## src/rtl/adder_serial_pkg.sv

```systemverilog
// adder_serial_pkg: shared FSM state type and step-sizing helpers for the serial adder
package adder_serial_pkg;

  typedef enum logic [1:0] {
    IDLE = 2'd0,
    RUN  = 2'd1,
    DONE = 2'd2
  } state_t;

  function automatic int num_steps(input int width, input int chunk);
    return width / chunk;
  endfunction

  function automatic int step_w(input int steps);
    return (steps > 1) ? $clog2(steps) : 1;
  endfunction

endpackage

```

## src/rtl/adder_chunk.sv

```systemverilog
// adder_chunk: combinational CHUNK-bit adder exposing carry into and out of its MSB
module adder_chunk #(
  parameter int CHUNK = 2
) (
  input  logic [CHUNK-1:0] a,
  input  logic [CHUNK-1:0] b,
  input  logic             cin,
  output logic [CHUNK-1:0] s,
  output logic             cout,
  output logic             cmsb
);

  logic [CHUNK:0] full;

  // carry into the MSB is recovered from the MSB sum bit and the MSB operand bits
  always_comb begin
    full = {1'b0, a} + {1'b0, b} + {{CHUNK{1'b0}}, cin};
    s    = full[CHUNK-1:0];
    cout = full[CHUNK];
    cmsb = full[CHUNK-1] ^ a[CHUNK-1] ^ b[CHUNK-1];
  end

endmodule

```

## src/rtl/adder_serial.sv

```systemverilog
// adder_serial: digit-serial WIDTH-bit adder, CHUNK bits per clock; ADDER_SERIAL_SUB_EN adds a subtract port
module adder_serial
  import adder_serial_pkg::*;
#(
  parameter int WIDTH = 8,
  parameter int CHUNK = 2
) (
  input  logic             clk,
  input  logic             rst_n,
  input  logic             in_valid,
  output logic             in_ready,
  input  logic [WIDTH-1:0] a,
  input  logic [WIDTH-1:0] b,
  input  logic             carry_in,
`ifdef ADDER_SERIAL_SUB_EN
  input  logic             sub,
`endif
  output logic             out_valid,
  input  logic             out_ready,
  output logic [WIDTH-1:0] sum,
  output logic             carry_out,
  output logic             overflow
);

  localparam int STEPS = num_steps(WIDTH, CHUNK);
  localparam int SW    = step_w(STEPS);

  if (CHUNK < 1 || CHUNK > WIDTH || WIDTH % CHUNK != 0) begin : g_bad
    $error("adder_serial: CHUNK must divide WIDTH and lie in 1..WIDTH");
  end

  state_t                   state_q, state_d;
  logic [WIDTH-1:0]         a_r, b_r, sum_r, b_in;
  logic                     carry_r, cout_r, ovf_r, c_in, cc, cm, last;
  logic [SW-1:0]            step;
  logic [CHUNK-1:0]         cs;
  logic [WIDTH+CHUNK-1:0]   cat;

  adder_chunk #(.CHUNK(CHUNK)) u_chunk (
    .a    (a_r[CHUNK-1:0]),
    .b    (b_r[CHUNK-1:0]),
    .cin  (carry_r),
    .s    (cs),
    .cout (cc),
    .cmsb (cm)
  );

  // operand conditioning at accept time and the sum shift-in path
  always_comb begin
`ifdef ADDER_SERIAL_SUB_EN
    b_in = sub ? ~b : b;
    c_in = sub ? ~carry_in : carry_in;
`else
    b_in = b;
    c_in = carry_in;
`endif
    cat  = {cs, sum_r};
    last = step == SW'(STEPS - 1);
  end

  // state register
  always_ff @(posedge clk or negedge rst_n)
    if (!rst_n) state_q <= IDLE;
    else        state_q <= state_d;

  // next state; a simultaneous in_valid in DONE is left for IDLE to take
  always_comb begin
    state_d = state_q;
    if (state_q == IDLE && in_valid)  state_d = RUN;
    if (state_q == RUN && last)       state_d = DONE;
    if (state_q == DONE && out_ready) state_d = IDLE;
    in_ready  = state_q == IDLE;
    out_valid = state_q == DONE;
  end

  // datapath: latch on accept, then one chunk per RUN cycle, LS chunk first
  always_ff @(posedge clk or negedge rst_n)
    if (!rst_n) begin
      a_r     <= '0;
      b_r     <= '0;
      sum_r   <= '0;
      carry_r <= 1'b0;
      cout_r  <= 1'b0;
      ovf_r   <= 1'b0;
      step    <= '0;
    end else if (state_q == IDLE && in_valid) begin
      a_r     <= a;
      b_r     <= b_in;
      carry_r <= c_in;
      step    <= '0;
    end else if (state_q == RUN) begin
      a_r     <= a_r >> CHUNK;
      b_r     <= b_r >> CHUNK;
      sum_r   <= cat[WIDTH+CHUNK-1:CHUNK];
      carry_r <= cc;
      step    <= step + 1'b1;
      if (last) begin
        cout_r <= cc;
        ovf_r  <= cc ^ cm;
      end
    end

  assign sum       = sum_r;
  assign carry_out = cout_r;
  assign overflow  = ovf_r;

endmodule
```

## config.mk

```make
export PLATFORM = ihp-sg13g2
export DESIGN_NAME = adder_serial
export DESIGN_NICKNAME = d
export VERILOG_FILES = /design/src/rtl/adder_serial_pkg.sv /design/src/rtl/adder_chunk.sv /design/src/rtl/adder_serial.sv
export SDC_FILE = /design/constraint.sdc
export NUM_CORES = 1
export LEC_CHECK = 0
export BUFFER_PORTS_ARGS = -buffer_cell sg13g2_buf_2
export CAP_MARGIN = 20
export CORE_MARGIN = 18
export CORE_UTILIZATION = 40
export DETAILED_ROUTE_END_ITERATION = 8
export HOLD_SLACK_MARGIN = 0.08
export PLACE_DENSITY_LB_ADDON = 0.2
export REMOVE_ABC_BUFFERS = 1
export SYNTH_ARGS = -nofsm -noshare
export SYNTH_HDL_FRONTEND = slang
export SYNTH_SLANG_ARGS = --single-unit
```

## constraint.sdc

```tcl
create_clock -name clk -period 1 [get_ports clk]
set_input_delay 0 -clock clk [delete_from_list [all_inputs] [get_ports clk]]
set_output_delay 0 -clock clk [all_outputs]
set_load 0.02 [all_outputs]
```

* Word level (Yosys, flattened, before mapping)
Index checks and enable logic that the tools add are counted.
** Word-level totals
- Register bits :: 31
** Operators by class
- $add $sub $neg :: 3
- Equality and inequality tests :: 3
- Mux-type cells :: 11
- Bitwise operators :: 4
- Reductions and logical operators :: 8
** Operators by type and width (count)
- $mux W8 :: 4
- $mux W2 :: 5
- $eq A2 B2 Y1 const B :: 2
- $add A2 B2 Y3 :: 1
- $add A3 B1 Y3 :: 1
- $logic_and A1 B1 Y1 :: 3
- $reduce_and A3 Y1 :: 1
- $reduce_bool A3 Y1 :: 1
- $xor A1 B1 Y1 :: 3
- $add A2 B1 Y2 const B :: 1
- $eq A2 B1 Y1 const B :: 1
- $logic_not A2 Y1 :: 1
- $mux W1 :: 2
- $reduce_and A2 Y1 :: 1
- $reduce_bool A2 Y1 :: 1
- $not A1 Y1 :: 1

* Longest topological paths before layout
Gate-level depths: netlist of the first run.
- Depth after elaboration :: 5
- Depth in mapped cells :: 6
- Depth with buffers taken out :: 4

* By module
From an unflattened synthesis of the first run, not the netlist that was laid out.
** Unflattened totals
- Cell total of the unflattened synthesis :: 148
- Area, all modules :: 2777.0 um^2
** By module, submodules not included
- adder_serial :: instances 1, cells an instance 138, area each 2655.4 um^2, seq. area each 1518.7 um^2
- adder_chunk :: instances 1, cells an instance 10, area each 121.6 um^2, seq. area each 0.0 um^2

* Worst setup path after synthesis of the first run
OpenSTA, ideal clock, no wires.
- Kind :: register to register
- Start :: reg state_q[1]
- End :: reg b_r[0]
- Data arrival time :: 795 ps
- Required time :: 878 ps
- Slack :: 83 ps
- Cell stages (with the launch flop) :: 7
- Period minus slack after synthesis :: 917 ps
- Cells stage by stage :: dfrbpq_1 -> nor2b_2 -> nor2b_2 -> buf_8 -> buf_16 -> mux2_1 -> mux2_1
** On the way
- Cells in the longest elaborated chain, start to end :: 3
** Ends and longest elaborated chain
- start: declaration :: line adder_serial.sv:32 : state_t state_q, state_d;
- start signal: assignment :: line adder_serial.sv:64 : else state_q <= state_d;
- $logic_not A2 Y1 :: line adder_serial.sv:86 : end else if (state_q == IDLE && in_valid) begin
- $logic_and A1 B1 Y1 :: line adder_serial.sv:86
- $mux W8 or $reduce_bool A2 Y1 (tied branches)
- end signal: assignment :: line adder_serial.sv:88 : b_r <= b_in;
- end signal: assignment :: line adder_serial.sv:93 : b_r <= b_r >> CHUNK;
- end: declaration :: line adder_serial.sv:33 : logic [WIDTH-1:0] a_r, b_r, sum_r, b_in;
Parallel ways exist; a longest one is shown, timed or not.
A chain may end at the register's enable or synchronous reset.

* Worst setup path in the final report of the first run
- Start :: reg state_q[1]
- End :: reg b_r[5]
Same word-level chain as after synthesis.

==> flow_metrics.tcl, run 1 <==
set metrics [dict create \
    drv_slew 0 \
    cts_tree "done" \
    wl_metal4_um 51 \
    metal2Wirelength_um 2386 \
    wl_um 4266 \
    gp_congestion 0.5031 \
    avgSynthCellArea_um2 22.74 \
    path_delay_family "multiplexers" \
    synthTopCellsByArea "dfrbpq_1 (58%), mux2_1 (15%), mux2_2 (6.1%)" \
    cp-start-kind "flip-flop" \
    skew_ns 0.001243 \
    cts_buffers 9 \
    core_area_um2 6401 \
    dr_wl_metal3_um 1828 \
    clockRootBuffer "buf_4" \
    synth_seq_cells 31 \
    path_class "flip-flop to flip-flop" \
    grt_pass1_wl_um 7056 \
    rows 21 \
    grt_setup_unrepaired "false" \
    area_growth_pct 31.57 \
    drive_gt1_share_pct 31.58 \
    fp.dieH_um 117.2 \
    slowest_stage "dfrbpq_1" \
    cp_max_fo 4 \
    period_share_pct 95.17 \
    route.top_layer_used "Metal4" \
    layout.nets 212 \
    finalHoldViolCount 0 \
    fmax_ghz 1.051 \
    path_cells "nor2b_2 -> nor2b_2 -> buf_1 -> mux2_2 -> mux2_1" \
    synth_cells 116 \
    setup_viol 0 \
    yosysTopAreaCell "dfrbpq_1" \
    dr.first_iter.drc_count 49 \
    required_ns 1.10 \
    p_int_mw 3.454 \
    htree_levels 3 \
    tns_ns 0 \
    die-area_um2 13740 \
    routed-via-count 1046 \
    ys_seq_area_share_pct 57.57 \
    taps 0 \
    top_level_ports 33 \
    grt_max_degree 9 \
    pwr-share-seq_pct 55.3 \
    dieWidth_um 117.2 \
    wl_per_cell_um 22.45 \
    gr-total-overflow 0 \
    diodes 0 \
    cts_buffer_depth 2 \
    cts.sinks 31 \
    end_kind "flip-flop" \
    total_power_mw 4.494 \
    synth_top_area_share_pct 57.57 \
    dpl.hpwl_um 3293 \
    yosysWarningCount 1 \
    antenna_found_initial 0 \
    cap_viol_max_count 0 \
    yosys_most_used_dff "dfrbpq_1" \
    grtUsageTotal_pct 4.786 \
    first_global_vias 1138 \
    via_per_inst 5.505 \
    rrSetupSlack_ns 0.05 \
    fill_cells 345 \
    comb_power_share_pct 31.2 \
    period_minus_slack_ns 0.9517 \
    netlist_area_um2 2638 \
    arrival_ns 1.05 \
    yosysUniqueCellTypes 23 \
    cpMostUsedCell "nor2b_2" \
    crit_buf_inv 1 \
    start_util_pct 41.21 \
    max_stage_delay_ns 0.19 \
    final_core_util_pct 54.22 \
    postRouteAntennaNets 0 \
    worstMarginPinSlew_ns 0.2336 \
    switchingPower_mw 1.040 \
    status "completed" \
    leakage_nw 210.5 \
    clock_power_share_pct 13.6 \
    clk_pin_slew_ns 0.04 \
    maxSlewHeadroom_pct 90.68 \
    power-per-cell-area_nw_per_um2 1295 \
    dr.pass1.iters 4 \
    io_buffers 32 \
    min_path_type "primary input to flip-flop" \
    switching_share_pct 23.15 \
    drv_fanout 0 \
    ir_drop_uv 5549 \
    drc 0 \
    clk_latency_ns 0.21 \
]
-- per-stage QoR --
step / instances / worst slack [ns] / instance area [µm²] / hold slack, ns
2_1_floorplan: 111 / -0.3082 / 2547 / 0.09701
3_3_place_gp: 157 / 0.06283 / 2977 / 0.1807
3_5_place_dp: 157 / 0.03544 / 2977 / 0.1880
4_1_cts: 187 / 0.03038 / 3440 / 0.2263
5_1_grt: 190 / 0.003444 / 3471 / 0.2432
6_report: 190 / 0.04827 / 3471 / 0.2300
-- sequential cells by signal, summed over array words and instances (netlist names) --
register / cells
a_r: 8
b_r: 8
carry_out: 1
carry_r: 1
overflow: 1
state_q: 2
step: 2
sum: 8
-- worst reg2reg max path, delay by kind of cell (launching register included) --
kind | cells | stage delay, ns
flops | 1 | 0.19
simple gates | 2 | 0.24
mux | 2 | 0.29
buf+inv | 1 | 0.12
-- logic make-up after synthesis --
| group | share of synthesized area [%] |
|---|---|
| multiplexers | 21.18 |
| buffers and inverters | 5.090 |
| AO/OA/AOI/OAI | 7.008 |
| AND/OR/NAND/NOR | 6.947 |
| XOR/XNOR | 2.201 |
| flip-flops | 57.57 |
-- synth_stat cells, types with 2 or more instances --
library cell,number
dfrbpq_1,31
mux2_1,22
inv_1,8
mux2_2,8
o21ai_1,8
nand2_1,6
a22oi_1,5
nor2_1,4
buf_1,3
nor2b_2,3
a21o_1,2
a21oi_1,2
nor2b_1,2
xnor2_1,2
xor2_1,2
-- cells in the final DEF, fill, tap and decap left out --
cell type / instances
buf_1: 11
a22oi_1: 5
nand2_1: 6
a21o_1: 2
dlygate4sd3_1: 20
or3_2: 1
nand3_1: 1
buf_4: 10
a21oi_1: 2
nor2_1: 4
xnor2_1: 2
mux2_1: 22
buf_8: 2
dfrbpq_1: 30
and3_1: 1
xor2_1: 2
dfrbpq_2: 1
nor2b_1: 2
nor3_1: 1
a221oi_1: 1
inv_1: 9
nand2b_1: 1
nor2b_2: 3
buf_2: 35
o21ai_1: 8
mux2_2: 8
-- power by group through the flow --
stage / Combinational, mW / Sequential (mW) / Clock (mW)
6_report: 1.40 / 2.48 / 0.610
3_5_place_dp: 1.33 / 2.51 / 0
4_1_cts: 1.39 / 2.49 / 0.627
5_1_grt: 1.53 / 2.52 / 0.684
2_1_floorplan: 0.845 / 2.56 / 0
3_3_place_gp: 1.30 / 2.49 / 0
-- layout make-up --
class / count / area [µm²] / share of cell area [%]
flip-flops and latches: 31 / 1520 / 43.81
clock inverters: 1 / 5.443 / 0.1568
multi-input cells: 72 / 985.2 / 28.38
inverters: 8 / 43.55 / 1.255
clock buffers: 9 / 130.6 / 3.764
repair buffers: 69 / 785.6 / 22.63
-- what timing repair did --
item | in CTS | in global routing
setup buffers | 0 | 3
endpoints found under the setup margin | 0 | 16
gates resized for setup | 0 | 3
hold endpoints to repair | 22 | 0
hold buffers | 20 | 0
-- worst paths after layout --
path                                 start       end  cells past startpoint
worst max-delay path            state_q[1]    b_r[5]                      5
worst min-delay path              in_valid    a_r[1]                      4
worst max register to register  state_q[1]    b_r[5]                      5
worst min register to register    overflow  overflow                      2
max in group asynchronous            rst_n    a_r[6]                      3
min in group asynchronous            rst_n    b_r[1]                      2
-- layer usage --
metal   vias to the layer above  global-route usage [%]
Metal1                      578                       -
Metal2                      454                   12.39
Metal3                       14                   7.409
Metal4                        0                       0
Metal5                        -                       0
Power figures use the tool's default switching activity.
==> run 2, diff against run 1 <==
--- a/config.mk
+++ b/config.mk
@@ -12,6 +12,7 @@
 export DETAILED_ROUTE_END_ITERATION = 8
 export HOLD_SLACK_MARGIN = 0.08
 export PLACE_DENSITY_LB_ADDON = 0.2
+export RECOVER_POWER = 100
 export REMOVE_ABC_BUFFERS = 1
 export SYNTH_ARGS = -nofsm -noshare
 export SYNTH_HDL_FRONTEND = slang
==> run 2 against run 1 <==
  * Non-clock buffer count stayed put
  * Via count is 1.1% higher
  * Worst hold slack better by 0.0010 ns
  * Total power is 1.1% lower
  * Sequential share of layout area is 0.35 points higher
  * Die area stayed put
  * Clock-buffer cell count stayed put
  * Register-to-register slack hardly changed
  * First-iteration DRC count is 14% lower
  * Global-route usage stayed put
  * Core utilization is 0.43 points lower
  * Critical endpoint unchanged
  * Highest routed layer unchanged
==> flow_metrics.tcl, run 2 (same netlist as run 1, synthesis figures left out) <==
set metrics [dict create \
    status "completed" \
    dpl.hpwl_um 3293 \
    via_per_inst 5.568 \
    clockRootBuffer "buf_4" \
    diodes 0 \
    cts_buffers 9 \
    postRouteAntennaNets 0 \
    wl_metal4_um 75 \
    start_util_pct 41.21 \
    top_level_ports 33 \
    dp.cells 157 \
    maxSlewHeadroom_pct 90.67 \
    final_core_util_pct 53.80 \
    end_kind "flip-flop" \
    fp.dieH_um 117.2 \
    clk_pin_slew_ns 0.04 \
    setup_viol 0 \
    drv_slew 0 \
    reg2regPathDepth 5 \
    drive_gt1_share_pct 24.21 \
    fill_cells 349 \
    grt_pass1_wl_um 7056 \
    metal2Wirelength_um 2375 \
    switching_share_pct 23.22 \
    min_path_type "primary input to flip-flop" \
    fmax_ghz 1.050 \
    skew_ns 0.001647 \
    area_growth_pct 30.54 \
    drv_fanout 0 \
    path_class "flip-flop to flip-flop" \
    power-per-cell-area_nw_per_um2 1290 \
    dr.pass1.iters 4 \
    wl_per_cell_um 22.44 \
    die-area_um2 13740 \
    gp_congestion 0.5031 \
    antenna_found_initial 0 \
    switchingPower_mw 1.032 \
    routed-via-count 1058 \
    worstMarginPinSlew_ns 0.2339 \
    rows 21 \
    layout.nets 212 \
    required_ns 1.10 \
    core_area_um2 6401 \
    p_int_mw 3.412 \
    finalNonFillerCells 190 \
    gr-total-overflow 0 \
    layout_commonest_cell "dfrbpq_1" \
    final_cell_mix "dfrbpq_1 (30), buf_1 (24), mux2_1 (22), buf_2 (22), dlygate4sd3_1 (20)" \
    io_buffers 32 \
    placed_area_um2 2977 \
    leakage_nw 210.6 \
    cts_tree "done" \
    finalHoldViolCount 0 \
    dr.first_iter.drc_count 42 \
    cts.sinks 31 \
    htree_levels 3 \
    cp_max_fo 4 \
    taps 0 \
    dr_wl_metal3_um 1813 \
    pwr-share-seq_pct 55.9 \
    period_share_pct 95.28 \
    first_global_vias 1138 \
    ir_drop_uv 5546 \
    period_minus_slack_ns 0.9528 \
    clk_latency_ns 0.21 \
    cts_buffer_depth 2 \
    final_area_um2 3444 \
    min_path_cells 4 \
    wl_um 4264 \
    total_power_mw 4.444 \
    hold_ws_ns 0.2310 \
    clock_power_share_pct 13.7 \
    cap_viol_max_count 0 \
    comb_power_share_pct 30.5 \
    grtUsageTotal_pct 4.786 \
    arrival_ns 1.05 \
    grt_max_degree 9 \
    grt_setup_unrepaired "false" \
    drc 0 \
    cp-start-kind "flip-flop" \
    dieWidth_um 117.2 \
]
-- run 2: changes by cell type in the layout (fill, tap and decap cells not counted) --
cell,before,now
buf_1,11,24
nor2b_2,3,2
buf_2,35,22
nor2b_1,2,3
-- run 2: worst paths after layout --
path,startpoint,end,slack [ns]
max,state_q[1],b_r[5],0.05
min,in_valid,a_r[1],0.23
max reg2reg,state_q[1],b_r[5],0.05
min reg2reg,overflow,overflow,0.29
max in group asynchronous,rst_n,a_r[6],0.24
min in group asynchronous,rst_n,b_r[1],0.45
-- run 2: metrics by stage --
stage / TNS (ns) / setup slack, ns
2_1_floorplan: -5.517 / -0.3082
3_3_place_gp: 0 / 0.06283
3_5_place_dp: 0 / 0.03544
4_1_cts: 0 / 0.03038
5_1_grt: 0 / 0.003310
6_report: 0 / 0.04723
-- run 2: timing repair --
| action | in CTS | in global routing |
|---|---|---|
| hold buffers | 20 | 0 |
| setup buffers | 0 | 3 |
| setup endpoints to repair | 0 | 16 |
| hold endpoints to repair | 22 | 0 |
| gates resized for setup | 0 | 3 |
-- run 2: final cells by class --
class	count	area, µm²	area share [%]
sequential	31	1520	44.15
multi-input combinational	72	981.6	28.50
timing repair buffer	69	762.0	22.13
clock buffer	9	130.6	3.793
inverter	8	43.55	1.264
clock inverter	1	5.443	0.1581
-- run 2: layer usage --
metal,global-route usage (%),up-vias,share of wire (%)
Metal3,7.409,19,43
Metal4,0,0,1.8
Metal5,0,-,0
Metal1,-,578,-
Metal2,12.39,461,56
-- run 2: power groups by stage --
stage	logic, mW	registers (mW)	clock network, mW
2_1_floorplan	0.845	2.56	0
3_3_place_gp	1.30	2.49	0
3_5_place_dp	1.33	2.51	0
4_1_cts	1.39	2.49	0.627
5_1_grt	1.48	2.52	0.684
6_report	1.35	2.48	0.607
-- run 2: worst max-delay path, stage by stage, from the launching register on --
cell and delay (ns):
dfrbpq_1 0.19, nor2b_2 0.06, nor2b_2 0.18, buf_1 0.12, mux2_2 0.18, mux2_1 0.11
==> run 3, diff against run 2 <==
--- a/config.mk
+++ b/config.mk
@@ -11,6 +11,7 @@
 export CORE_UTILIZATION = 40
 export DETAILED_ROUTE_END_ITERATION = 8
 export HOLD_SLACK_MARGIN = 0.08
+export MAX_ROUTING_LAYER = Metal4
 export PLACE_DENSITY_LB_ADDON = 0.2
 export RECOVER_POWER = 100
 export REMOVE_ABC_BUFFERS = 1
==> run 3 against run 2 <==
  * Combinational power barely moved
  * Design area did not move
  * Highest routed layer unchanged
  * First-iteration DRC count rose by 31%
  * Largest power group unchanged
==> flow_metrics.tcl, run 3 (same netlist as run 1, synthesis figures left out) <==
set metrics [dict create \
    rows 21 \
    min_path_type "primary input to flip-flop" \
    final_cell_mix "dfrbpq_1 (30), buf_1 (24), mux2_1 (22), buf_2 (22), dlygate4sd3_1 (20)" \
    drive_gt1_share_pct 24.21 \
    path_delay_family "multiplexers" \
    final_core_util_pct 53.80 \
    rrSetupSlack_ns 0.05 \
    grt_pass1_wl_um 7077 \
    required_ns 1.10 \
    path_class "flip-flop to flip-flop" \
    power-per-cell-area_nw_per_um2 1289 \
    core_area_um2 6401 \
    io_buffers 32 \
    clk_pin_slew_ns 0.04 \
    status "completed" \
    end_kind "flip-flop" \
    grt_setup_unrepaired "false" \
    gp_congestion 0.6215 \
    fp.dieH_um 117.2 \
    gr-total-overflow 0 \
    area_growth_pct 30.54 \
    period_minus_slack_ns 0.9546 \
    wl_metal4_um 97 \
    whs_endpoint "a_r[1]" \
    final_area_um2 3444 \
    period_share_pct 95.46 \
    regToRegEndpoint "b_r[5]" \
    antenna_found_initial 0 \
    dieWidth_um 117.2 \
    taps 0 \
    dr.pass1.iters 4 \
    dr_wl_metal3_um 1829 \
    start_util_pct 41.21 \
    cts.sinks 31 \
    diodes 0 \
    setup_viol 0 \
    finalHoldViolCount 0 \
    htree_levels 3 \
    reg2reg_from "state_q[1]" \
    cp-start-kind "flip-flop" \
    top_level_ports 33 \
    hold_start "in_valid" \
    postRouteAntennaNets 0 \
    skew_ns 0.001526 \
    dr.first_iter.drc_count 55 \
    cap_viol_max_count 0 \
    metal2Wirelength_um 2338 \
    min_path_cells 4 \
    first_global_vias 1143 \
    reg2regPathDepth 5 \
    grtUsageTotal_pct 6.704 \
    tns_ns 0 \
    cpMostUsedCell "nor2b_2" \
    clk_latency_ns 0.21 \
    path_cells "nor2b_2 -> nor2b_2 -> buf_1 -> mux2_2 -> mux2_1" \
    ir_drop_uv 5548 \
    placed_area_um2 2977 \
    drv_slew 0 \
    cp_max_fo 4 \
    clockRootBuffer "buf_4" \
    grt_max_degree 9 \
    dpl.hpwl_um 3293 \
    max_stage_delay_ns 0.19 \
    wl_um 4265 \
    via_per_inst 5.558 \
    worstMarginPinSlew_ns 0.2352 \
    slowest_stage "dfrbpq_1" \
    drv_fanout 0 \
    maxSlewHeadroom_pct 90.62 \
    cts_buffers 9 \
    leakage_nw 210.6 \
    layout.nets 212 \
    die-area_um2 13740 \
    cts_tree "done" \
    crit_buf_inv 1 \
    fmax_ghz 1.048 \
    cts_buffer_depth 2 \
    arrival_ns 1.05 \
    drc 0 \
    wl_per_cell_um 22.45 \
    routed-via-count 1056 \
    layout_commonest_cell "dfrbpq_1" \
]
## run 3: cell counts in the layout (fill, tap and decap cells not counted)
No cell type changed its count.
## run 3: power by group
part           switching, mW  internal (mW)
Combinational          0.577          0.778
Clock                  0.271          0.331
Sequential             0.180           2.30
Total                   1.03           3.41
## run 3: cell type report
type / count / area (µm²)
clock inverter: 1 / 5.443
inverter: 8 / 43.55
multi-input combinational: 72 / 981.6
fill: 349 / 2957
sequential: 31 / 1520
clock buffer: 9 / 130.6
timing repair buffer: 69 / 762.0
## run 3: metal layers
layer / GRT usage, % / vias up / share of wire [%]
Metal2: 12.35 / 461 / 55
Metal1: - / 577 / -
Metal4: 0 / 0 / 2.3
Metal5: - / - / 0
Metal3: 7.487 / 18 / 43
## run 3: how the worst max path moves through the flow
| stage | cells past startpoint | slack, ns | end | from |
|---|---|---|---|---|
| floorplan | 2 | -0.31 | a_r[0] | state_q[0] |
| global placement | 5 | 0.06 | b_r[5] | state_q[1] |
| detailed placement | 5 | 0.04 | b_r[4] | state_q[1] |
| CTS | 5 | 0.03 | b_r[4] | state_q[1] |
| global route | 4 | 0.003 | carry_out | state_q[0] |
| finish | 5 | 0.05 | b_r[5] | state_q[1] |
## run 3: timing repair
action	4_1_cts	5_1_grt
endpoints found under the setup margin	0	16
setup buffers	0	3
hold buffers	20	0
hold endpoints to repair	22	0
resized for setup	0	3
## run 3: worst min-delay path: stages
cell and delay (ns):
buf_2 0.06, o21ai_1 0.10, buf_4 0.13, mux2_1 0.09
## run 3: per-stage QoR
step | setup slack [ns] | instances | hold slack [ns] | power (mW)
2_1_floorplan | -0.3082 | 111 | 0.09701 | 3.407
3_3_place_gp | 0.06283 | 157 | 0.1807 | 3.786
3_5_place_dp | 0.03544 | 157 | 0.1880 | 3.837
4_1_cts | 0.03038 | 187 | 0.2263 | 4.508
5_1_grt | 0.003310 | 190 | 0.2432 | 4.686
6_report | 0.04543 | 190 | 0.2317 | 4.441
